File: config.mk
export PLATFORM = ihp-sg13g2
export DESIGN_NAME = gpu_fill_circle_stream
export DESIGN_NICKNAME = d
export VERILOG_FILES = /design/src/rtl/gpu_fill_circle_stream.sv
export SDC_FILE = /design/constraint.sdc
export NUM_CORES = 1
export LEC_CHECK = 0
export BUFFER_PORTS_ARGS = -buffer_cell sg13g2_buf_2
export CAP_MARGIN = 20
export CORE_ASPECT_RATIO = 1.2
export CORE_MARGIN = 20
export CORE_UTILIZATION = 50
export CTS_BUF_LIST = sg13g2_buf_16
export DETAILED_ROUTE_END_ITERATION = 7
export PLACE_DENSITY_LB_ADDON = 0.1
export SLEW_MARGIN = 10
export SYNTH_ARGS = -nofsm -noshare
export SYNTH_HDL_FRONTEND = slang
export SYNTH_SLANG_ARGS = --single-unit
export TNS_END_PERCENT = 1
File: constraint.sdc
create_clock -name clk -period 6.2 [get_ports clk]
set_clock_uncertainty 0.1 [all_clocks]
set_input_delay 0.62 -clock clk [delete_from_list [all_inputs] [get_ports clk]]
set_output_delay 0.62 -clock clk [all_outputs]
set_load 0.02 [all_outputs]
File: src/rtl/gpu_fill_circle_stream.sv
// +------------------------------------------------------------------------+
// | gpu_fill_circle_stream: clipped, de-duplicated filled-disc pixel stream |
// | with valid/ready output. Option: GPU_FILL_CIRCLE_COLOR_EN (colour pass) |
// | Revision: 1.0                                                            |
// +------------------------------------------------------------------------+
`default_nettype none

module gpu_fill_circle_stream #(
  parameter int WIDTH_BITS   = 10,
  parameter int HEIGHT_BITS  = 9,
  parameter int SCREEN_W     = 640,
  parameter int SCREEN_H     = 480,
  parameter int CHANNEL_BITS = 8
) (
  input  logic                    clk,
  input  logic                    rst,
  input  logic                    start_i,
  input  logic [WIDTH_BITS-1:0]   xC_i,
  input  logic [HEIGHT_BITS-1:0]  yC_i,
  input  logic [WIDTH_BITS-1:0]   rad_i,
  output logic                    busy_o,
  output logic                    done_o,
  output logic                    pix_valid_o,
  input  logic                    pix_ready_i,
  output logic [WIDTH_BITS-1:0]   X_o,
`ifdef GPU_FILL_CIRCLE_COLOR_EN
  input  logic [CHANNEL_BITS-1:0] r_i,
  input  logic [CHANNEL_BITS-1:0] g_i,
  input  logic [CHANNEL_BITS-1:0] b_i,
  output logic [CHANNEL_BITS-1:0] r_o,
  output logic [CHANNEL_BITS-1:0] g_o,
  output logic [CHANNEL_BITS-1:0] b_o,
`endif
  output logic [HEIGHT_BITS-1:0]  Y_o
);

  localparam int CW = WIDTH_BITS + 2;
  localparam int SW = ((WIDTH_BITS > HEIGHT_BITS) ? WIDTH_BITS : HEIGHT_BITS) + 2;

  localparam logic [1:0] S_IDLE   = 2'd0;
  localparam logic [1:0] S_SETUP  = 2'd1;
  localparam logic [1:0] S_EMIT   = 2'd2;
  localparam logic [1:0] S_FINISH = 2'd3;

  localparam logic [1:0] C_A = 2'd0;
  localparam logic [1:0] C_B = 2'd1;
  localparam logic [1:0] C_C = 2'd2;
  localparam logic [1:0] C_D = 2'd3;

  localparam logic signed [SW-1:0] S_ZERO = '0;
  localparam logic signed [SW-1:0] X_MAX  = SW'(SCREEN_W - 1);
  localparam logic signed [SW-1:0] Y_MAX  = SW'(SCREEN_H - 1);
  localparam logic signed [CW-1:0] K_ZERO = '0;
  localparam logic signed [CW-1:0] K_ONE  = CW'(1);
  localparam logic signed [CW-1:0] K_3    = CW'(3);
  localparam logic signed [CW-1:0] K_5    = CW'(5);

  logic [1:0]              state;
  logic [1:0]              cand;
  logic [WIDTH_BITS-1:0]   xc;
  logic [HEIGHT_BITS-1:0]  yc;
  logic signed [CW-1:0]    x;
  logic signed [CW-1:0]    y;
  logic signed [CW-1:0]    f;
  logic [WIDTH_BITS-1:0]   rend;
  logic                    last_round;

  logic signed [SW-1:0]    xc_s, yc_s, x_s, y_s;
  logic signed [SW-1:0]    row, left, right, left_c, right_c;
  logic                    visible, app_b, app_cd, is_last;
  logic [1:0]              next_cand;
  logic signed [CW-1:0]    x_upd, y_upd, f_upd;
  logic                    cont;

  assign xc_s = SW'(xc);
  assign yc_s = SW'(yc);
  assign x_s  = SW'(x);
  assign y_s  = SW'(y);

  assign busy_o      = (state == S_SETUP) || (state == S_EMIT);
  assign done_o      = (state == S_FINISH);
  assign pix_valid_o = (state == S_EMIT);

  // B mirrors A unless it lands on the same row; C/D only when y is about to step.
  assign app_b  = (x != K_ZERO);
  assign app_cd = (f >= K_ZERO) && (x != y);

  always_comb begin
    row       = yc_s + x_s;
    left      = xc_s - y_s;
    right     = xc_s + y_s;
    is_last   = 1'b0;
    next_cand = C_A;
    case (cand)
      C_A: begin
        row       = yc_s + x_s;
        is_last   = !app_b && !app_cd;
        next_cand = app_b ? C_B : C_C;
      end
      C_B: begin
        row       = yc_s - x_s;
        is_last   = !app_cd;
        next_cand = C_C;
      end
      C_C: begin
        row       = yc_s + y_s;
        left      = xc_s - x_s;
        right     = xc_s + x_s;
        next_cand = C_D;
      end
      default: begin
        row       = yc_s - y_s;
        left      = xc_s - x_s;
        right     = xc_s + x_s;
        is_last   = 1'b1;
      end
    endcase
  end

  always_comb begin
    visible = (row >= S_ZERO) && (row <= Y_MAX) && (right >= S_ZERO) && (left <= X_MAX);
    left_c  = (left < S_ZERO) ? S_ZERO : left;
    right_c = (right > X_MAX) ? X_MAX : right;
  end

  always_comb begin
    if (f < K_ZERO) begin
      f_upd = f + (x <<< 1) + K_3;
      y_upd = y;
    end else begin
      f_upd = f + ((x - y) <<< 1) + K_5;
      y_upd = y - K_ONE;
    end
    x_upd = x + K_ONE;
    cont  = (x_upd <= y_upd);
  end

  // After clipping the high bits of these are always zero.
  logic unused_hi;
  assign unused_hi = ^{row[SW-1:HEIGHT_BITS], left_c[SW-1:WIDTH_BITS], right_c[SW-1:WIDTH_BITS]};

  always_ff @(posedge clk) begin
    if (rst) begin
      state      <= S_IDLE;
      cand       <= C_A;
      xc         <= '0;
      yc         <= '0;
      x          <= '0;
      y          <= '0;
      f          <= '0;
      rend       <= '0;
      last_round <= 1'b0;
      X_o        <= '0;
      Y_o        <= '0;
    end else begin
      case (state)
        S_IDLE: begin
          if (start_i) begin
            xc         <= xC_i;
            yc         <= yC_i;
            x          <= K_ZERO;
            y          <= CW'(rad_i);
            f          <= K_ONE - CW'(rad_i);
            cand       <= C_A;
            last_round <= 1'b0;
            state      <= S_SETUP;
          end
        end
        S_SETUP: begin
          if (visible) begin
            X_o   <= left_c[WIDTH_BITS-1:0];
            Y_o   <= row[HEIGHT_BITS-1:0];
            rend  <= right_c[WIDTH_BITS-1:0];
            state <= S_EMIT;
          end
          if (is_last) begin
            x          <= x_upd;
            y          <= y_upd;
            f          <= f_upd;
            cand       <= C_A;
            last_round <= !cont;
            if (!visible) state <= cont ? S_SETUP : S_FINISH;
          end else begin
            cand <= next_cand;
          end
        end
        S_EMIT: begin
          if (pix_ready_i) begin
            if (X_o == rend) state <= last_round ? S_FINISH : S_SETUP;
            else             X_o   <= X_o + 1'b1;
          end
        end
        default: state <= S_IDLE;
      endcase
    end
  end

`ifdef GPU_FILL_CIRCLE_COLOR_EN
  always_ff @(posedge clk) begin
    if (rst) begin
      r_o <= '0;
      g_o <= '0;
      b_o <= '0;
    end else if (state == S_IDLE && start_i) begin
      r_o <= r_i;
      g_o <= g_i;
      b_o <= b_i;
    end
  end
`else
  logic [CHANNEL_BITS-1:0] unused_chan;
  assign unused_chan = '0;
`endif

endmodule

`default_nettype wire
==> flow_summary.yaml, run 1 <==
detailed_routing:
  via_per_inst: 6.67
  drc: 0
  ant_nets: 0
  wl_per_cell_um: 26.2
  drt_wl_total_um: 42900
  first_pass_iters: 5
  drtIter0Drc: 730
  vias: 10900
setup_path:
  end_kind: "flop"
  critPathLaunch: "x[2]"
  r2r-end: "X_o[6]"
  r2r-start: "x[2]"
  setup.worst_path.end: "X_o[6]"
  critPathMaxFanout: 8
  crit_path_start_kind: "flop"
  r2r_slack_ps: 2800
  cp.arrival_ps: 3380
  r2r_cells: 16
  crit_required_ps: 6180
  crit_type: "flop to flop"
layout:
  syn_to_final_growth_pct: 7.69
  drive_above_1_share_pct: 5.45
  fin_area_mm2: 0.0197
  layout.nets: 1662
  antenna_cells: 0
power:
  leakage_nw: 1060
  powerDensity_mw_per_mm2: 213
  peakVddDrop_uv: 3080
clock_network:
  clockBufferDepth: 2
  cts_hold_buf: 0
  path_clk_slew_ps: 30
  cts_resized: 0
  cts_tree: "done"
  cts_setup_buffers: 0
  clkSinkCount: 89
  clock_latency_ps: 230
  cts_max_level: 4
  root_buffer: "buf_16"
  cts_inserted_buffers: 17
floorplan:
  std_cell_rows: 54
  die_area_mm2: 0.0536
  die_w_um: 215
  taps: 0
  pin_count: 55
  core_area_mm2: 0.0356
  start_util_pct: 51.5
  die_h_um: 250
grt:
  grt_max_degree: 17
  grt_usage_pct: 10.7
  grt_antenna_before_repair: 0
  grt_pass1_wl_um: 67900
  overflow: 0
  grt_pass1_vias: 10400
sta:
  tns_ps: 0
  final-setup-viol-count: 0
  relSlewSlack_pct: 75.1
  fanout_violations: 1
  grt_setup_unrepaired: "false"
  period_needed_ps: 3400
  hold_viol: 0
  slew_violations: 0
  worst_slew_pin_slew_ps: 625
  clock.fmax_mhz: 294
  post-route-period-util_pct: 54.8
yosys:
  synth_common_cells: "162 x nor2_1, 149 x nand2_1, 133 x o21ai_1"
  synth_top_area_share_pct: 23.8
  synth.most_common_cell: "nor2_1"
  ys_seq_elements: 89
  avgSynthCellArea_um2: 12.2
  synthTopCellsByArea: "dfrbpq_1 24%, xnor2_1 8.6%, o21ai_1 6.6%"
  synth_ff_type: "dfrbpq_1"
  syn_area_mm2: 0.0183
  synth_top_area_cell: "dfrbpq_1"
  synthDistinctLibCells: 40
  yosysWarnings: 1
  synthCells: 1501
  ys_seq_area_share_pct: 23.8
run_status:
  status: "finished with violations"
  violations: "fanout limit"
placement:
  place.gp.congestion: 0.475
  numPortBuffers: 54
  dpl_cell_area_mm2: 0.0189
  dp.final_hpwl_um: 34400
flow_run:
  maxCapViolCount: 0
min_path:
  worstHoldPathType: "flop to flop"
[per-stage QoR]
stage	utilization [%]	setup slack, ps	total power, W	std cells	hold slack [ps]
2_1_floorplan	-	3780	0.00310	1589	177
3_3_place_gp	53.2	2900	0.00356	1610	187
3_5_place_dp	53.2	2840	0.00357	1610	189
4_1_cts	55.4	2840	0.00419	1634	198
5_1_grt	55.4	2480	0.00452	1634	221
6_report	55.4	2800	0.00420	1634	193
[where the power goes]
part	internal, W	switching [W]
combinational	0.000944	0.00151
clock	0.000399	0.000200
sequential	0.00101	0.000136
total	0.00236	0.00185
[logic make-up after synthesis]
family | Yosys count | synth area share (%)
compound gates | 382 | 21.3
xor+xnor | 145 | 11.5
buf+inv | 198 | 8.89
flops | 89 | 23.8
mux | 25 | 2.59
other cells | 1 | 0.0397
simple gates | 661 | 31.8
[registers in the layout, summed over array words and instances, names as in the netlist]
signal,cells
X_o,10
Y_o,9
cand,2
f,12
last_round,1
rend,10
state,2
x,12
xc,10
y,12
yc,9
[worst min path at each step]
stage	startpoint	endpoint	slack, ps	depth (start not counted)
3_5_place_dp	Y_o[4]	Y_o[4]	190	2
3_3_place_gp	Y_o[4]	Y_o[4]	190	2
5_1_grt	Y_o[0]	Y_o[0]	220	2
6_report	Y_o[0]	Y_o[0]	190	2
4_1_cts	Y_o[4]	Y_o[4]	200	2
2_1_floorplan	last_round	last_round	180	2
[cell type report]
type                    instances  area (um^2)
clock buffers                  17          771
fillers                      2155        15900
inverters                      55          299
flip-flops and latches         89         4360
clock inverters                 7         38.1
tie cells                      89          646
multi-input cells            1213        12300
repair buffers                164         1290
[layer usage]
metal	vias to the layer above	track usage (%)	wire length [um]
Metal5	-	0	7
Metal1	5435	-	-
Metal3	431	15.7	17900
Metal4	2	0.452	2780
Metal2	5024	28.1	22200
[cells in the final DEF, fill, tap and decap left out, types with 3 or more instances in the layout]
cell	instances
nand3_1	54
mux2_1	24
inv_1	62
nor4_2	4
nor2_1	162
and2_1	40
a21oi_1	123
dfrbpq_1	89
nor4_1	17
nor2b_1	26
a22oi_1	53
xnor2_1	108
a221oi_1	41
nand2_2	4
nand3b_1	6
buf_16	17
nor3_2	3
or2_1	20
buf_1	110
a21o_1	28
tiehi	89
and3_1	29
and4_1	5
buf_2	54
nand2_1	149
nand4_1	23
a21oi_2	3
nand2b_1	25
or4_1	7
nor3_1	74
or3_1	10
xor2_1	37
o21ai_1	133
[critical path, stage by stage, from the launching register on]
cell and delay [ps]:
dfrbpq_1 180, buf_1 180, buf_1 190, or4_1 150
a21oi_1 80, nor4_2 210, nor2b_1 220, a21oi_1 70
a221oi_1 350, mux2_1 240, a22oi_1 100, a21o_1 150
nand4_1 180, nor3_2 240, buf_1 210, o21ai_1 260
o21ai_1 160
(Power assumes the default switching activity.)
==> inputs of run 2 (changes only) <==
clock period = 3.3 ns   (was 6.2 ns; I/O delays follow)
==> run 2 against run 1 <==
  * The run still ends with fanout limit unresolved
  * Clock power increased by 87%
  * Total power increased by 90%
  * Final area increased by 1.0%
  * Core utilization increased by 0.58 points
  * Global-route usage increased by 0.11 points
  * Final cell count increased by 1.7%
  * Register-to-register slack got worse by 2600 ps
  * Critical path depth decreased by 1
  * Sequential power increased by 90%
  * Combinational power increased by 90%
  * Highest routed layer unchanged
==> flow_summary.yaml, run 2 (synthesis results as in run 1) <==
layout:
  final_cell_mix: "162 x nor2_1, 149 x nand2_1, 133 x o21ai_1"
  drive_above_1_share_pct: 5.72
  layout_commonest_cell: "nor2_1"
  layout.nets: 1689
  reg.largest.list: "f x12, x x12, y x12"
  fin_area_mm2: 0.0199
  syn_to_final_growth_pct: 8.82
  antenna_cells: 0
floorplan:
  pin_count: 55
  die_w_um: 215
  core_area_mm2: 0.0356
  start_util_pct: 51.5
  std_cell_rows: 54
  taps: 0
  die_h_um: 250
  die_area_mm2: 0.0536
placement:
  place.gp.congestion: 0.472
  dp.final_hpwl_um: 34900
  place_ws_ps: 151
  numPortBuffers: 54
  dpl_cell_area_mm2: 0.0191
clock_network:
  root_buffer: "buf_16"
  clkSinkCount: 89
  path_clk_slew_ps: 30
  cts_inserted_buffers: 17
  cts_tree: "done"
  cts_hold_buf: 0
  clockBufferDepth: 2
  cts_max_level: 4
  clock_latency_ps: 220
  cts_resized: 0
grt:
  grt_max_degree: 17
  grt_pass1_wl_um: 67900
  grt_pass1_vias: 10300
  grt_antenna_before_repair: 0
  overflow: 0
  grt_usage_pct: 10.8
sta:
  fanout_violations: 1
  period_needed_ps: 3080
  slew_violations: 0
  fin_hold_ws_ps: 169
  relSlewSlack_pct: 84.5
  grt_setup_unrepaired: "false"
  clock.fmax_mhz: 325
  worst_slew_pin_slew_ps: 389
  post-route-period-util_pct: 93.3
  layout_setup_ws_ps: 220
  final-setup-viol-count: 0
  tns_ps: 0
  hold_viol: 0
detailed_routing:
  wl_metal4_um: 3320
  drtIter0Drc: 845
  drt_wl_total_um: 43400
  wl_per_cell_um: 26.2
  drc: 0
  ant_nets: 0
  vias: 11000
  dr_wl_metal3_um: 17300
  first_pass_iters: 7
  metal2Wirelength_um: 22800
  via_per_inst: 6.64
setup_path:
  cp_slowest_cell: "a221oi_1"
  slowest_delay_ps: 320
  path_common_cell: "a221oi_1"
  crit_type: "flop to flop"
  cp.arrival_ps: 3050
  end_kind: "flop"
  crit_required_ps: 3270
  crit_path_start_kind: "flop"
  critPathMaxFanout: 8
  crit_chain: "buf_1, nand2b_2, a221oi_1, o21ai_1, a221oi_1, buf_1, nor4_1, or4_1, nor3_2, nand2_2, nand4_1, nand3_1, nor4_2, xor2_1, a221oi_1"
min_path:
  worstHoldPathType: "input pin to flop"
run_status:
  violations: "fanout limit"
  status: "finished with violations"
power:
  leakage_nw: 1040
  peakVddDrop_uv: 9180
  power_w: 0.00798
  powerDensity_mw_per_mm2: 401
flow_run:
  maxCapViolCount: 0
==> run 2: path summary, 6_finish.rpt <==
check,start,slack [ps],endpoint,depth (start not counted)
worst max-delay path,y[0],220,f[10],15
worst max register to register,y[0],220,f[10],15
worst min register to register,Y_o[4],200,Y_o[4],2
worst min-delay path,rst,170,xc[6],2
==> run 2: cell type report <==
type / count / area (um^2)
sequential: 89 / 4360
tie: 89 / 646
multi-input combinational: 1213 / 12300
inverter: 55 / 299
clock buffer: 17 / 771
fill: 2151 / 15600
clock inverter: 7 / 38.1
timing repair buffer: 191 / 1500
==> run 2: critical path, delay by kind of cell, from the launching register on <==
| kind | cells | cell delay, ps |
|---|---|---|
| simple gates | 8 | 1130 |
| flops | 1 | 280 |
| buf+inv | 2 | 450 |
| compound gates | 4 | 860 |
| xor+xnor | 1 | 110 |
==> run 2: what timing repair did <==
action,CTS,global route
endpoints found under the setup margin,0,3
hold endpoints to repair,0,0
setup buffers,0,4
==> run 2: through the flow <==
| step | utilization, % | cells |
|---|---|---|
| after floorplan | - | 1589 |
| after global placement | 53.6 | 1633 |
| after detailed placement | 53.6 | 1633 |
| after CTS | 55.9 | 1657 |
| after global routing | 56.0 | 1661 |
| final | 56.0 | 1661 |
==> run 2: report_power, final <==
part / total [W] / switching [W] / internal (W)
combinational: 0.00468 / 0.00286 / 0.00183
sequential: 0.00218 / 0.000272 / 0.00190
clock: 0.00112 / 0.000375 / 0.000749
==> run 2: routing by layer <==
metal / vias to the layer above / global-route usage, % / part of all wire [%]
Metal5: - / 0 / 0.044
Metal4: 3 / 0.666 / 7.6
Metal3: 488 / 15.3 / 40
Metal2: 5042 / 28.9 / 52
Metal1: 5491 / - / -
==> inputs of run 3 (changes only) <==
CORE_ASPECT_RATIO = unset   (was 1.2)
==> run 3 against run 2 <==
  * The flow still finishes with violations (fanout limit)
  * Total power is 0.74% higher
  * Critical path depth is 2 higher
  * Die area is 0.12% lower
  * Critical path type unchanged
  * Critical endpoint is now f[11]
  * Largest cell class unchanged
  * Largest power group unchanged
==> flow_summary.yaml, run 3 (synthesis results as in run 1) <==
detailed_routing:
  via_per_inst: 6.61
  drt_wl_total_um: 43800
  drtIter0Drc: 766
  wl_per_cell_um: 26.4
  drc: 0
  ant_nets: 0
  first_pass_iters: 5
  vias: 10900
setup_path:
  crit_path_start_kind: "flop"
  crit_type: "flop to flop"
  crit_required_ps: 3280
  critPathMaxFanout: 8
  cp.arrival_ps: 3080
  end_kind: "flop"
sta:
  slew_violations: 0
  hold_viol: 0
  post-route-period-util_pct: 93.8
  clock.fmax_mhz: 323
  final-setup-viol-count: 0
  fanout_violations: 1
  worst_slew_pin_slew_ps: 455
  relSlewSlack_pct: 81.8
  fin_hold_ws_ps: 168
  period_needed_ps: 3100
layout:
  reg.largest.list: "f x12, x x12, y x12"
  layout_commonest_cell: "nor2_1"
  final_cell_mix: "162 x nor2_1, 149 x nand2_1, 133 x o21ai_1"
  antenna_cells: 0
  layoutNonFillerInstCount: 1657
  layout.nets: 1685
  fin_area_mm2: 0.0199
  drive_above_1_share_pct: 5.85
  fill_cells: 2092
  syn_to_final_growth_pct: 8.82
placement:
  numPortBuffers: 54
  place.gp.congestion: 0.526
  dp_cells: 1629
  dpl_cell_area_mm2: 0.0191
  dp.final_hpwl_um: 35300
flow_run:
  maxCapViolCount: 0
grt:
  grt_antenna_before_repair: 0
  grt_usage_pct: 10.7
  grt_pass1_vias: 10400
  grt_pass1_wl_um: 68200
  grt_max_degree: 17
  overflow: 0
floorplan:
  start_util_pct: 51.7
  taps: 0
  die_h_um: 231
  core_area_mm2: 0.0354
  pin_count: 55
  die_w_um: 231
  die_area_mm2: 0.0535
  std_cell_rows: 49
power:
  leakage_nw: 1040
  peakVddDrop_uv: 7630
  powerDensity_mw_per_mm2: 404
  power_w: 0.00804
min_path:
  worstHoldPathType: "input pin to flop"
clock_network:
  clockBufferDepth: 2
  cts_hold_buf: 0
  clock_latency_ps: 220
  root_buffer: "buf_16"
  path_clk_slew_ps: 30
  clkSinkCount: 89
  cts_inserted_buffers: 17
  cts_tree: "done"
  cts_max_level: 4
run_status:
  status: "finished with violations"
  violations: "fanout limit"
[run 3: cell types whose count changed in the layout (fill, tap and decap cells not counted)]
cell / before / now
buf_8: 0 / 1
buf_4: 0 / 2
buf_2: 60 / 59
buf_1: 131 / 125
[run 3: path summary, 6_finish.rpt]
kind | startpoint | endpoint | slack (ps) | depth (start not counted)
setup / recovery | x[1] | f[11] | 200 | 17
hold / removal | yC_i[6] | yc[6] | 170 | 3
setup reg to reg | x[1] | f[11] | 200 | 17
hold reg to reg | Y_o[8] | Y_o[8] | 200 | 2
[run 3: power breakdown]
part / switching [W] / total, W / internal (W)
combinational: 0.00289 / 0.00474 / 0.00184
sequential: 0.000269 / 0.00217 / 0.00190
clock: 0.000383 / 0.00113 / 0.000749
total: 0.00355 / 0.00804 / 0.00450
[run 3: critical path: stages (launching register included)]
cell      delay, ps
dfrbpq_1        210
buf_1           180
buf_1           210
xor2_1          270
or3_1           150
nand3_1         120
o21ai_1         280
nand2_2         130
a221oi_1        270
a221oi_1        150
o21ai_1         120
buf_2           120
buf_1            90
and3_1          130
a22oi_1          80
a22oi_1         120
xnor2_1         110
a221oi_1        150
[run 3: cell type report]
cell class                 count  area, um^2  area share (%)
inverter                      55         299            1.50
sequential                    89        4360            21.9
multi-input combinational   1213       12300            61.8
tie                           89         646            3.24
clock buffer                  17         771            3.87
clock inverter                 7        38.1           0.191
timing repair buffer         187        1500            7.51
[run 3: per-layer routing]
metal | GRT usage, % | wire length (um)
Metal5 | 0 | 70
Metal4 | 0.576 | 2450
Metal3 | 16.2 | 18700
Metal2 | 27.2 | 22600
[run 3: what timing repair did]
action / 4_1_cts / 5_1_grt
hold endpoints to repair: 0 / 0
endpoints found under the setup margin: 0 / 3
setup buffers: 0 / 4
resized for setup: 0 / 0
[run 3: stage by stage]
| stage | worst slack [ps] | util [%] | TNS, ps |
|---|---|---|---|
| 2_1_floorplan | 877 | - | 0 |
| 4_1_cts | 224 | 56.2 | 0 |
| 5_1_grt | -6.50 | 56.3 | -6.50 |
| 6_report | 204 | 56.3 | 0 |
| 3_5_place_dp | 228 | 53.9 | 0 |
| 3_3_place_gp | 277 | 53.9 | 0 |
